==> config.mk <==
export PLATFORM = asap7
export DESIGN_NAME = bcd_to_bin_seq
export DESIGN_NICKNAME = d
export VERILOG_FILES = /design/src/rtl/bcd_to_bin_seq.sv
export SDC_FILE = /design/constraint.sdc
export NUM_CORES = 1
export LEC_CHECK = 0
export BUFFER_PORTS_ARGS = -buffer_cell BUFx2_ASAP7_75t_R
export CAP_MARGIN = 20
export CORE_MARGIN = 1.5
export CORE_UTILIZATION = 45
export CORNER = TC
export CTS_BUF_LIST = BUFx8_ASAP7_75t_R
export DETAILED_ROUTE_END_ITERATION = 8
export PLACE_DENSITY = 0.79
export SKIP_CTS_REPAIR_TIMING = 1
export SYNTH_ARGS = -nofsm -noshare
export SYNTH_HDL_FRONTEND = slang
export SYNTH_SLANG_ARGS = --single-unit
==> constraint.sdc <==
# times in ps, capacitances in fF
create_clock -name clk -period 250 [get_ports clk]
set_input_delay 0 -clock clk [delete_from_list [all_inputs] [get_ports clk]]
set_output_delay 0 -clock clk [all_outputs]
set_load 1 [all_outputs]
==> src/rtl/bcd_to_bin_seq.sv <==
`default_nettype none
// ============================================================================
// Module   : bcd_to_bin_seq
// Purpose  : Sequential BCD-to-binary converter (reverse double dabble).
//            One bit per clock, ready/valid handshake on input and output.
//            Optional macro BCD2BIN_ERR_EN enables invalid-digit detection.
// Revision : 1.0 - initial release
// ============================================================================
module bcd_to_bin_seq #(
  parameter int DIGITS = 3,
  parameter int BIN_W  = 10
) (
  input  logic                  clk,
  input  logic                  rst_n,
  input  logic [4*DIGITS-1:0]   in_bcd,
  input  logic                  in_valid,
  output logic                  in_ready,
  output logic [BIN_W-1:0]      out_bin,
  output logic                  out_err,
  output logic                  out_valid,
  input  logic                  out_ready
);

  localparam int BCD_W = 4 * DIGITS;
  localparam int CNT_W = $clog2(BIN_W + 1);

  typedef enum logic [1:0] {
    ST_IDLE  = 2'd0,
    ST_SHIFT = 2'd1,
    ST_DONE  = 2'd2
  } state_t;

  state_t             state_q, state_d;
  logic [BCD_W-1:0]   bcd_q, bcd_d;
  logic [BIN_W-1:0]   bin_q, bin_d;
  logic [CNT_W-1:0]   cnt_q, cnt_d;

  // One iteration: shift {bcd, bin} right, then correct each digit >= 8.
  logic [BCD_W+BIN_W-1:0] w_shift;
  logic [BCD_W-1:0]       w_bcd_sh;
  logic [BIN_W-1:0]       w_bin_sh;
  logic [BCD_W-1:0]       w_bcd_adj;

  assign w_shift  = {bcd_q, bin_q} >> 1;
  assign w_bcd_sh = w_shift[BCD_W+BIN_W-1:BIN_W];
  assign w_bin_sh = w_shift[BIN_W-1:0];

  // A digit >= 8 always has bit 3 set, so no borrow crosses digit boundaries.
  for (genvar g = 0; g < DIGITS; g++) begin : g_adj
    assign w_bcd_adj[4*g +: 4] = w_bcd_sh[4*g+3] ? (w_bcd_sh[4*g +: 4] - 4'd3)
                                                 : w_bcd_sh[4*g +: 4];
  end

`ifdef BCD2BIN_ERR_EN
  logic              err_q, err_d;
  logic [DIGITS-1:0] w_dig_bad;

  for (genvar g = 0; g < DIGITS; g++) begin : g_chk
    assign w_dig_bad[g] = (in_bcd[4*g +: 4] > 4'd9);
  end

  // Error flag register, only present when digit checking is built in.
  always_ff @(posedge clk or negedge rst_n) begin
    if (!rst_n) err_q <= 1'b0;
    else        err_q <= err_d;
  end

  assign out_err = err_q && (state_q == ST_DONE);
  assign out_bin = (state_q == ST_DONE && !err_q) ? bin_q : '0;
`else
  assign out_err = 1'b0;
  assign out_bin = (state_q == ST_DONE) ? bin_q : '0;
`endif

  // State and datapath registers.
  always_ff @(posedge clk or negedge rst_n) begin
    if (!rst_n) begin
      state_q <= ST_IDLE;
      bcd_q   <= '0;
      bin_q   <= '0;
      cnt_q   <= '0;
    end else begin
      state_q <= state_d;
      bcd_q   <= bcd_d;
      bin_q   <= bin_d;
      cnt_q   <= cnt_d;
    end
  end

  // Next-state, datapath update and handshake outputs.
  always_comb begin
    state_d   = state_q;
    bcd_d     = bcd_q;
    bin_d     = bin_q;
    cnt_d     = cnt_q;
    in_ready  = 1'b0;
    out_valid = 1'b0;
`ifdef BCD2BIN_ERR_EN
    err_d     = err_q;
`endif
    case (state_q)
      ST_IDLE: begin
        in_ready = 1'b1;
        if (in_valid) begin
          bcd_d   = in_bcd;
          bin_d   = '0;
          cnt_d   = CNT_W'(BIN_W);
          state_d = ST_SHIFT;
`ifdef BCD2BIN_ERR_EN
          err_d   = |w_dig_bad;
`endif
        end
      end
      ST_SHIFT: begin
        bcd_d = w_bcd_adj;
        bin_d = w_bin_sh;
        cnt_d = cnt_q - CNT_W'(1);
        if (cnt_q == CNT_W'(1)) state_d = ST_DONE;
      end
      ST_DONE: begin
        out_valid = 1'b1;
        if (out_ready) begin
          state_d = ST_IDLE;
`ifdef BCD2BIN_ERR_EN
          err_d   = 1'b0;
`endif
        end
      end
      default: state_d = ST_IDLE;
    endcase
  end

endmodule
`default_nettype wire

==> qor.csv, run 1 <==
stage,metric,value,unit
status,status,finished with violations,
status,failing checks,negative hold slack,
yosys,sequential cell area fraction in the yosys report,0.486,
yosys,top cell type's share of synthesized area,0.486,
routing,drt first pass iters,3,
global_routing,largest net degree at the start of global routing,29,
power_and_ir_drop,Comb power frac,0.471,
timing,final setup vio count,0,
yosys,dominant cells by area after synthesis,"DFFASRHQNx1, OAI22x1, NOR2x1, INVx1, AOI21x1",
setup_path,worst path bufs/invs,3,
timing,Slew HR,0.602,
finish,Filler cells,247,
timing,Period minus WS final,241,ps
routing,post-route ant nets,0,
placed_design,Post-DP HPWL,303,um
finish,layout cell share with drive strength beyond 1,0.384,
clock_network,"Clk pin slew, worst setup/hold paths",18,ps
finish,Layout Nets,237,
finish,area grow syn2layout,30.1,%
setup_path,CP peak stage delay,69,ps
clock_network,Bufs on Longest Clock Path,2,
global_routing,first-pass GRT wire length,658,um
floorplanning,num ports,29,
timing,RSZ-0062 raised after global routing,no,
hold_path,Hold Path Class,in2async,
routing,final wirelength,412,um
setup_path,CP Cell Sequence,BUFx3 -> NAND2x1 -> BUFx3 -> NOR2x1 -> BUFx2,
power_and_ir_drop,maximum VDD drop,0.00508,V
timing,Layout Skew,1.88,ps
yosys,Mapped Avg Cell Area,0.155,sq um
timing,TNS Setup,0,ps
timing,fmax,4150,MHz
timing,fin worst setup slack,8.96,ps
finish,"commonest cells after routing, fill and taps aside","BUFx2, DFFASRHQNx1, TIEHIx1",
clock_network,H-tree Lvls,1,
routing,DRC violations left,0,
placed_design,pre-CTS WS,20.3,ps
routing,detailed-route via count,1590,
floorplanning,CORE AREA,46.7,sq um
setup_path,"most used cell, CP",BUFx3,
placed_design,Buffers on Ports,27,
yosys,cell taking the most area after synthesis,DFFASRHQNx1,
timing,Max Slew Vio Count,0,
floorplanning,die area,99.3,sq um
routing,initial DRC count,53,
setup_path,CP Data Required Time,250,ps
run,total of max-cap violations,0,
floorplanning,die extent in y,9.97,um
setup_path,CP Capture Type,output pin,
timing,Final Hold Viols,2,
clock_network,TritonCTS clock tree,done,
finish,Antenna Diode Count,0,
clock_network,Root Driver,BUFx8,
global_routing,GRT overflow,0,
floorplanning,Std-Cell Rows,25,
power_and_ir_drop,clock share of power,0.114,
yosys,Mapped Cells,141,
floorplanning,Starting Density,0.468,
yosys,Syn. warnings,1,
setup_path,Critical Path Slowest Stage Cell,DFFASRHQNx1,
setup_path,Critical Path AT,241,ps
timing,period utilisation layout,0.964,
finish,final instance area,28.4,sq um
power_and_ir_drop,share of power burned in registers,0.415,
routing,Via-to-Cell Ratio,5.91,
power_and_ir_drop,Sw Ratio,0.377,
routing,WL/cell,1.53,um
power_and_ir_drop,Psw,264,uW
setup_path,Startpoint Class,register,
floorplanning,DIE WIDTH,9.97,um
power_and_ir_drop,Pint,435,uW
timing,Least-Margin Pin Slew,127,ps
global_routing,vias in the first global route,1422,
setup_path,kind of cell adding the most delay to the critical path,buffers and inverters,
clock_network,"Clk Latency, worst-skew pair",46,ps
timing,worst hold slack,-1.69,ps
power_and_ir_drop,leakage power,18.5,nW
finish,final core utilization,0.609,
placed_design,Final Wtd Congestion,0.502,
yosys,synthesized flop and latch total,28,
setup_path,Critical Path Fanout Max,12,
placed_design,placed inst area,26.1,sq um
clock_network,CTS Buf Count,3,
clock_network,clk sinks,28,
global_routing,Total GRT Usage,0.0499,
finish,"leading cell type in the layout, fill and taps excluded",BUFx2,
yosys,Netlist cell types,27,
setup_path,path type of the worst setup path,reg2out,
yosys,synthesized cell area,21.8,sq um
power_and_ir_drop,Pwr Density,24600,nW/um^2
metrics by stage:
stage,total power [mW],cells
floorplan,0.575,168
global placement,0.609,242
detailed placement,0.613,242
CTS,0.691,245
global route,0.724,269
finish,0.699,269
routing by layer:
metal	global-route usage	vias up	wire, um
M7	0	-	0
M6	0	0	0
M5	0.0114	0	9
M4	0.0200	12	38
M3	0.0957	82	202
M2	0.116	882	161
M1	-	614	-
final timing paths:
check | from | endpoint | slack [ps] | cells past startpoint
setup reg to reg | state_q[1] | bcd_q[6] | 25 | 4
hold reg to reg | bcd_q[9] | bcd_q[9] | 58 | 1
min in group clk | in_bcd[2] | bcd_q[2] | 6 | 3
hold / removal | rst_n | bcd_q[10] | -2 | 3
max in group asynchronous | rst_n | bcd_q[8] | 218 | 3
setup / recovery | state_q[0] | out_bin[9] | 9 | 5
Yosys cell counts:
cell type and instances:
OR2x2 2, OAI22x1 11, TIEHIx1 1, OA21x2 6, AOI21x1 6, AO21x1 3
DFFASRHQNx1 28, OAI21x1 4, NOR2x1 10, AO221x1 4, BUFx2 1, XNOR2x2 4
NAND2x1 8, OA222x2 2, AOI22x1 2, OR4x1 1, INVx3 1, OA211x2 5
TIELOx1 1, AND3x1 3, AND2x2 4, BUFx4f 3, AO32x1 2, INVx1 17
OR3x1 7, BUFx6f 1, BUFx3 4
state kept, by name, summed over array words and instances, names as in the netlist:
| register | cells |
|---|---|
| state_q | 2 |
| bin_q | 10 |
| cnt_q | 4 |
| bcd_q | 12 |
logic make-up after synthesis:
logic type | count (synthesis) | share of synthesized area
buf+inv | 27 | 0.0794
simple gates | 35 | 0.141
other cells | 2 | 0.00401
xor+xnor | 4 | 0.0294
compound gates | 45 | 0.260
flops | 28 | 0.486
power by group through the flow:
stage	Sequential, mW	Combinational, mW	Clock [mW]
floorplan	0.283	0.292	0
global placement	0.293	0.316	0
detailed placement	0.295	0.319	0
CTS	0.291	0.320	0.0805
global route	0.295	0.345	0.0837
finish	0.290	0.329	0.0799
worst reg2reg max path, stage by stage, from the launching register on:
cell,delay (ps)
DFFASRHQNx1,69
BUFx3,29
OAI21x1,44
OR3x1,42
OA211x2,38
layout make-up:
type	instances	area, sq um	share of cell area
flip-flops and latches	28	10.6	0.374
multi-input cells	84	9.40	0.331
repair buffers	57	4.33	0.152
tie cells	29	1.27	0.0446
inverters	18	0.816	0.0287
well taps	50	1.46	0.0513
clock buffers	3	0.525	0.0185
No activity file was read; power rests on OpenSTA's default activity.
==> run 2, diff against run 1 <==
--- a/config.mk
+++ b/config.mk
@@ -11,8 +11,11 @@
 export CORE_UTILIZATION = 45
 export CORNER = TC
 export CTS_BUF_LIST = BUFx8_ASAP7_75t_R
+export CTS_CLUSTER_DIAMETER = 15
 export DETAILED_ROUTE_END_ITERATION = 8
+export GPL_TIMING_DRIVEN = 0
 export PLACE_DENSITY = 0.79
+export RECOVER_POWER = 25
 export SKIP_CTS_REPAIR_TIMING = 1
 export SYNTH_ARGS = -nofsm -noshare
 export SYNTH_HDL_FRONTEND = slang
==> run 2 against run 1 <==
  * The run still ends with negative hold slack unresolved
  * Clock skew up 0.16 ps
  * Largest cell class unchanged
  * Sequential share of layout area shrank 0.45 points
  * Via count shrank 0.69%
  * Non-clock buffer count is 1 higher
  * First-iteration DRC count down 74%
  * Global-route usage shrank 0.11 points
  * Critical path depth up 1
  * Power rose by 1.4%
==> qor.csv, run 2 (synthesized netlist as in run 1, its figures left out) <==
stage,metric,value,unit,change
setup_path,CP Data Required Time,250,ps,about the same
hold_path,Hold Path Class,in2async,,
setup_path,beginning of the worst register-to-register path,state_q[0],,
global_routing,first-pass GRT wire length,629,um,-4.4%
power_and_ir_drop,clock share of power,0.120,,+0.006
placed_design,placed inst area,26.4,sq um,+1.3%
routing,drt first pass iters,3,,unchanged
setup_path,CP peak stage delay,58,ps,-11 ps
power_and_ir_drop,Sw Ratio,0.379,,+0.00206
finish,final instance area,28.8,sq um,+1.2%
global_routing,M4 GRT Util,0.0180,,-0.00204
placed_design,Buffers on Ports,27,,unchanged
power_and_ir_drop,leakage power,19.1,nW,+3.2%
run,total of max-cap violations,0,,unchanged
clock_network,clk sinks,28,,unchanged
routing,DRC violations left,0,,unchanged
timing,Max Slew Vio Count,0,,unchanged
finish,Sequential Area,10.6,sq um,unchanged
finish,area grow syn2layout,31.7,%,
finish,max reg flops,12,,unchanged
power_and_ir_drop,maximum VDD drop,0.00550,V,+8.3%
finish,multi-input logic area,9.46,sq um,+0.62%
timing,Final Hold Viols,2,,unchanged
floorplanning,DIE WIDTH,9.97,um,unchanged
clock_network,"Clk pin slew, worst setup/hold paths",19,ps,about the same
timing,Least-Margin Pin Slew,124,ps,-3.12 ps
finish,layout cell share with drive strength beyond 1,0.394,,+0.0101
finish,Antenna Diode Count,0,,unchanged
clock_network,Bufs on Longest Clock Path,2,,unchanged
global_routing,GRT M2 Usage,0.111,,-0.00417
setup_path,kind of cell adding the most delay to the critical path,buffers and inverters,,
floorplanning,CORE AREA,46.7,sq um,unchanged
floorplanning,die extent in y,9.97,um,unchanged
finish,"leading cell type in the layout, fill and taps excluded",BUFx2,,
power_and_ir_drop,share of power burned in registers,0.407,,-0.008
global_routing,vias in the first global route,1347,,-5.3%
setup_path,Critical Path Slowest Stage Cell,DFFASRHQNx1,,
power_and_ir_drop,Comb power frac,0.473,,+0.002
floorplanning,Std-Cell Rows,25,,unchanged
power_and_ir_drop,Pint,440,uW,+1.0%
status,failing checks,negative hold slack,,
setup_path,CP Cell Sequence,BUFx4f -> INVx1 -> NAND2x2 -> BUFx6f -> NOR2x1 -> BUFx2,,
power_and_ir_drop,Psw,269,uW,+1.9%
global_routing,largest net degree at the start of global routing,29,,unchanged
clock_network,CTS Buf Count,3,,unchanged
routing,Via-to-Cell Ratio,5.83,,-1.4%
timing,fmax,4160,MHz,+0.21%
floorplanning,num ports,29,,unchanged
setup_path,crit path launch,state_q[1],,
setup_path,Critical Path Fanout Max,10,,-2
routing,detailed-route via count,1579,,-0.69%
finish,"commonest cells after routing, fill and taps aside","BUFx2, DFFASRHQNx1, TIEHIx1",,
placed_design,Final Wtd Congestion,0.484,,-3.6%
finish,largest reg by FF count,bcd_q,,
setup_path,path type of the worst setup path,reg2out,,
global_routing,Total GRT Usage,0.0488,,-0.00109
setup_path,Critical Path AT,241,ps,about the same
timing,Slew HR,0.612,,+0.00976
global_routing,M3 Use GR,0.0941,,-0.00156
finish,Filler cells,262,,+6.1%
timing,TNS Setup,0,ps,unchanged
finish,largest registers,"bcd_q: 12 flops, bin_q: 10 flops, cnt_q: 4 flops",,
global_routing,GRT overflow,0,,unchanged
finish,Layout Nets,238,,+0.42%
timing,final setup vio count,0,,unchanged
global_routing,GRT busiest layer,M2,,
routing,initial DRC count,14,,-74%
clock_network,"Clk Latency, worst-skew pair",47,ps,about the same
clock_network,TritonCTS clock tree,done,,
finish,final core utilization,0.617,,+0.00750
clock_network,H-tree Lvls,1,,unchanged
routing,WL/cell,1.49,um,-2.9%
timing,worst hold slack,-1.22,ps,+0.469 ps
routing,final wirelength,403,um,-2.2%
timing,period utilisation layout,0.962,,-0.00205
routing,post-route ant nets,0,,unchanged
floorplanning,Starting Density,0.468,,unchanged
timing,Layout Skew,2.04,ps,+0.156 ps
clock_network,Root Driver,BUFx8,,
setup_path,CP Capture Type,output pin,,
power_and_ir_drop,Pwr Density,24600,nW/um^2,+0.12%
setup_path,Startpoint Class,register,,
setup_path,worst path bufs/invs,4,,+1
timing,RSZ-0062 raised after global routing,no,,
timing,Period minus WS final,241,ps,-0.512 ps
status,status,finished with violations,,
floorplanning,die area,99.3,sq um,unchanged
placed_design,Post-DP HPWL,297,um,-2.1%
## run 2: metrics by stage
step	instances	total power [mW]	setup WS, ps
3_3_place_gp	245	0.614	36.6
5_1_grt	271	0.735	0.970
6_report	271	0.708	9.47
4_1_cts	249	0.701	-6.76
3_5_place_dp	245	0.619	35.8
2_1_floorplan	168	0.575	43.9
## run 2: worst paths after layout
kind	cells after the start	end	slack (ps)
max in group asynchronous	3	bcd_q[3]	219
min in group clk	3	bcd_q[6]	5
setup reg to reg	5	bcd_q[11]	24
setup / recovery	6	out_bin[3]	9
hold / removal	3	bcd_q[9]	-1
hold reg to reg	1	bcd_q[10]	59
## run 2: layer usage
metal	wire, um	up-vias
M7	0	-
M6	0	0
M5	6	0
M4	33	12
M3	201	83
M2	161	867
M1	-	617
## run 2: final cells by class
class	instances	share of cell area
clock inverters	1	0.00253
tie cells	29	0.0441
clock buffers	3	0.0182
repair buffers	49	0.124
multi-input cells	84	0.329
well taps	50	0.0507
flip-flops and latches	28	0.369
inverters	18	0.0284
plain buffers	9	0.0340
## run 2: power groups by stage
stage	sequential, mW	combinational [mW]	clock, mW
floorplan	0.283	0.292	0
global placement	0.291	0.323	0
detailed placement	0.292	0.326	0
CTS	0.288	0.327	0.0852
global route	0.293	0.352	0.0896
finish	0.288	0.335	0.0849
## run 2: worst min-delay path: cells and delay by family
kind                   cells  cell delay (ps)
buffers and inverters      3               83
==> run 3, diff against run 2 <==
==> constraint.sdc (replaced) <==
# times in ps, capacitances in fF
create_clock -name clk -period 228 [get_ports clk]
set_input_delay 0 -clock clk [delete_from_list [all_inputs] [get_ports clk]]
set_output_delay 0 -clock clk [all_outputs]
set_load 1 [all_outputs]
==> run 3 against run 2 <==
  * The run still ends with negative hold slack unresolved
  * Clock power increased by 9.1%
  * Flip-flop and latch count did not move
  * Clock skew decreased by 0.34 ps
  * Register-to-register slack got worse by 19 ps
  * Global-route usage unchanged
  * Setup slack worse by 6.5 ps
  * Clock-buffer cell count did not move
  * Highest routed layer unchanged
  * Via count grew 1.5%
  * Critical path type unchanged
  * Cell count up 2.6%
  * Combinational power up 15%
  * Design area rose by 3.0%
==> qor.csv, run 3 (synthesized netlist as in run 1, its figures left out) <==
stage,metric,value,unit,change
finish,max reg flops,12,,unchanged
power_and_ir_drop,Sw Ratio,0.376,,-0.00310
global_routing,M3 Use GR,0.0941,,unchanged
setup_path,R2R depth,5,,unchanged
global_routing,GRT overflow,0,,unchanged
finish,Layout Nets,245,,+2.9%
placed_design,Final Wtd Congestion,0.484,,unchanged
placed_design,Buffers on Ports,27,,unchanged
timing,period utilisation layout,0.987,,
global_routing,M4 GRT Util,0.0180,,unchanged
routing,initial DRC count,22,,+8
power_and_ir_drop,Psw,298,uW,+11%
timing,Layout Skew,1.70,ps,-0.339 ps
clock_network,CTS Buf Count,3,,unchanged
timing,RSZ-0062 raised after global routing,yes,,
finish,"leading cell type in the layout, fill and taps excluded",BUFx2,,
finish,"commonest cells after routing, fill and taps aside","BUFx2, DFFASRHQNx1, TIEHIx1",,
floorplanning,DIE WIDTH,9.97,um,unchanged
hold_path,Hold Path Class,in2async,,
timing,TNS Setup,0,ps,unchanged
timing,Final Hold Viols,2,,unchanged
status,status,finished with violations,,
floorplanning,CORE AREA,46.7,sq um,unchanged
setup_path,R2R Path End,bcd_q[2],,
setup_path,beginning of the worst register-to-register path,state_q[0],,
power_and_ir_drop,Pwr Density,26800,nW/um^2,+8.7%
routing,Via-to-Cell Ratio,5.76,,-1.1%
timing,fmax,4440,MHz,
clock_network,H-tree Lvls,1,,unchanged
finish,largest reg by FF count,bcd_q,,
finish,final instance area,29.6,sq um,+3.0%
timing,final setup vio count,0,,unchanged
setup_path,CP Data Required Time,228,ps,-22 ps
global_routing,GRT busiest layer,M2,,
power_and_ir_drop,leakage power,21.1,nW,+10%
power_and_ir_drop,Pint,495,uW,+13%
clock_network,clk sinks,28,,unchanged
clock_network,Root Driver,BUFx8,,
routing,post-route ant nets,0,,unchanged
routing,drt first pass iters,3,,unchanged
floorplanning,die area,99.3,sq um,unchanged
floorplanning,Std-Cell Rows,25,,unchanged
setup_path,path type of the worst setup path,reg2out,,
clock_network,"Clk pin slew, worst setup/hold paths",19,ps,about the same
setup_path,CP Capture Type,output pin,,
floorplanning,num ports,29,,unchanged
power_and_ir_drop,clock share of power,0.117,,-0.003
setup_path,Critical Path AT,225,ps,-15 ps
clock_network,TritonCTS clock tree,done,,
setup_path,Critical Path Fanout Max,6,,-4
routing,DRC violations left,0,,unchanged
timing,Slew HR,0.620,,+0.00817
placed_design,placed inst area,26.4,sq um,unchanged
global_routing,first-pass GRT wire length,629,um,unchanged
global_routing,Total GRT Usage,0.0488,,unchanged
finish,layout cell share with drive strength beyond 1,0.417,,+0.0230
routing,detailed-route via count,1602,,+1.5%
finish,Antenna Diode Count,0,,unchanged
setup_path,R2R Setup Slk,5,ps,-19 ps
timing,Least-Margin Pin Slew,122,ps,-2.62 ps
global_routing,GRT M2 Usage,0.111,,unchanged
power_and_ir_drop,Comb power frac,0.484,,+0.011
global_routing,vias in the first global route,1347,,unchanged
status,failing checks,negative hold slack,,
global_routing,largest net degree at the start of global routing,29,,unchanged
routing,WL/cell,1.49,um,+0.38%
finish,largest registers,"bcd_q: 12 flops, bin_q: 10 flops, cnt_q: 4 flops",,
floorplanning,Starting Density,0.468,,unchanged
power_and_ir_drop,maximum VDD drop,0.00628,V,+14%
finish,area grow syn2layout,35.7,%,
timing,worst hold slack,-0.566,ps,+0.657 ps
setup_path,Startpoint Class,register,,
timing,Period minus WS final,225,ps,
run,total of max-cap violations,0,,unchanged
placed_design,Post-DP HPWL,297,um,unchanged
routing,final wirelength,415,um,+3.0%
floorplanning,die extent in y,9.97,um,unchanged
clock_network,Bufs on Longest Clock Path,2,,unchanged
power_and_ir_drop,share of power burned in registers,0.399,,-0.008
clock_network,"Clk Latency, worst-skew pair",46,ps,about the same
finish,final core utilization,0.635,,+0.0188
timing,Max Slew Vio Count,0,,unchanged
[run 3: changes by cell type in the layout (fill, tap and decap cells not counted)]
cell    before  now
INVx1       17   16
BUFx6f       2    4
BUFx2       50   41
INVx2        0    1
BUFx3        3   17
[run 3: per-layer routing]
layer / wire (um) / vias up
M1: - / 631
M2: 161 / 870
M3: 207 / 89
M4: 39 / 12
M5: 6 / 0
M6: 0 / 0
M7: 0 / -
[run 3: power by group through the flow]
stage / logic (mW) / clock network [mW] / registers (mW)
6_report: 0.384 / 0.0926 / 0.316
5_1_grt: 0.402 / 0.0982 / 0.322
4_1_cts: 0.359 / 0.0934 / 0.316
3_5_place_dp: 0.358 / 0 / 0.321
3_3_place_gp: 0.354 / 0 / 0.319
2_1_floorplan: 0.321 / 0 / 0.310
[run 3: how the worst max path moves through the flow]
stage	slack, ps	from	depth (start not counted)	endpoint
5_1_grt	-4	state_q[0]	5	out_bin[3]
4_1_cts	-29	state_q[0]	5	out_bin[3]
3_3_place_gp	15	state_q[0]	5	bcd_q[8]
3_5_place_dp	14	state_q[0]	5	bcd_q[10]
6_report	3	state_q[0]	5	out_bin[3]
2_1_floorplan	22	state_q[0]	5	bcd_q[8]
[run 3: final cells by class]
type,instances,area [sq um]
clock buffer,3,0.525
buffer,9,1.04
inverter,18,0.831
clock inverter,1,0.0729
tie,29,1.27
multi-input combinational,84,9.46
sequential,28,10.6
tap,50,1.46
fill,258,17.0
timing repair buffer,56,4.37
[run 3: through the flow]
| stage | power, mW | worst slack [ps] | hold WS [ps] | instances |
|---|---|---|---|---|
| after CTS | 0.769 | -28.8 | -39.3 | 249 |
| after floorplan | 0.631 | 21.9 | -21.2 | 168 |
| after global placement | 0.673 | 14.6 | 13.6 | 245 |
| after global routing | 0.822 | -4.36 | 2.77 | 278 |
| final | 0.793 | 2.95 | -0.566 | 278 |
| after detailed placement | 0.679 | 13.8 | 12.9 | 245 |
[run 3: critical path, stage by stage, from the launching register on]
cell,delay [ps]
DFFASRHQNx1,73
BUFx6f,29
NAND2x2,19
BUFx6f,24
NOR2x1,10
BUFx3,21
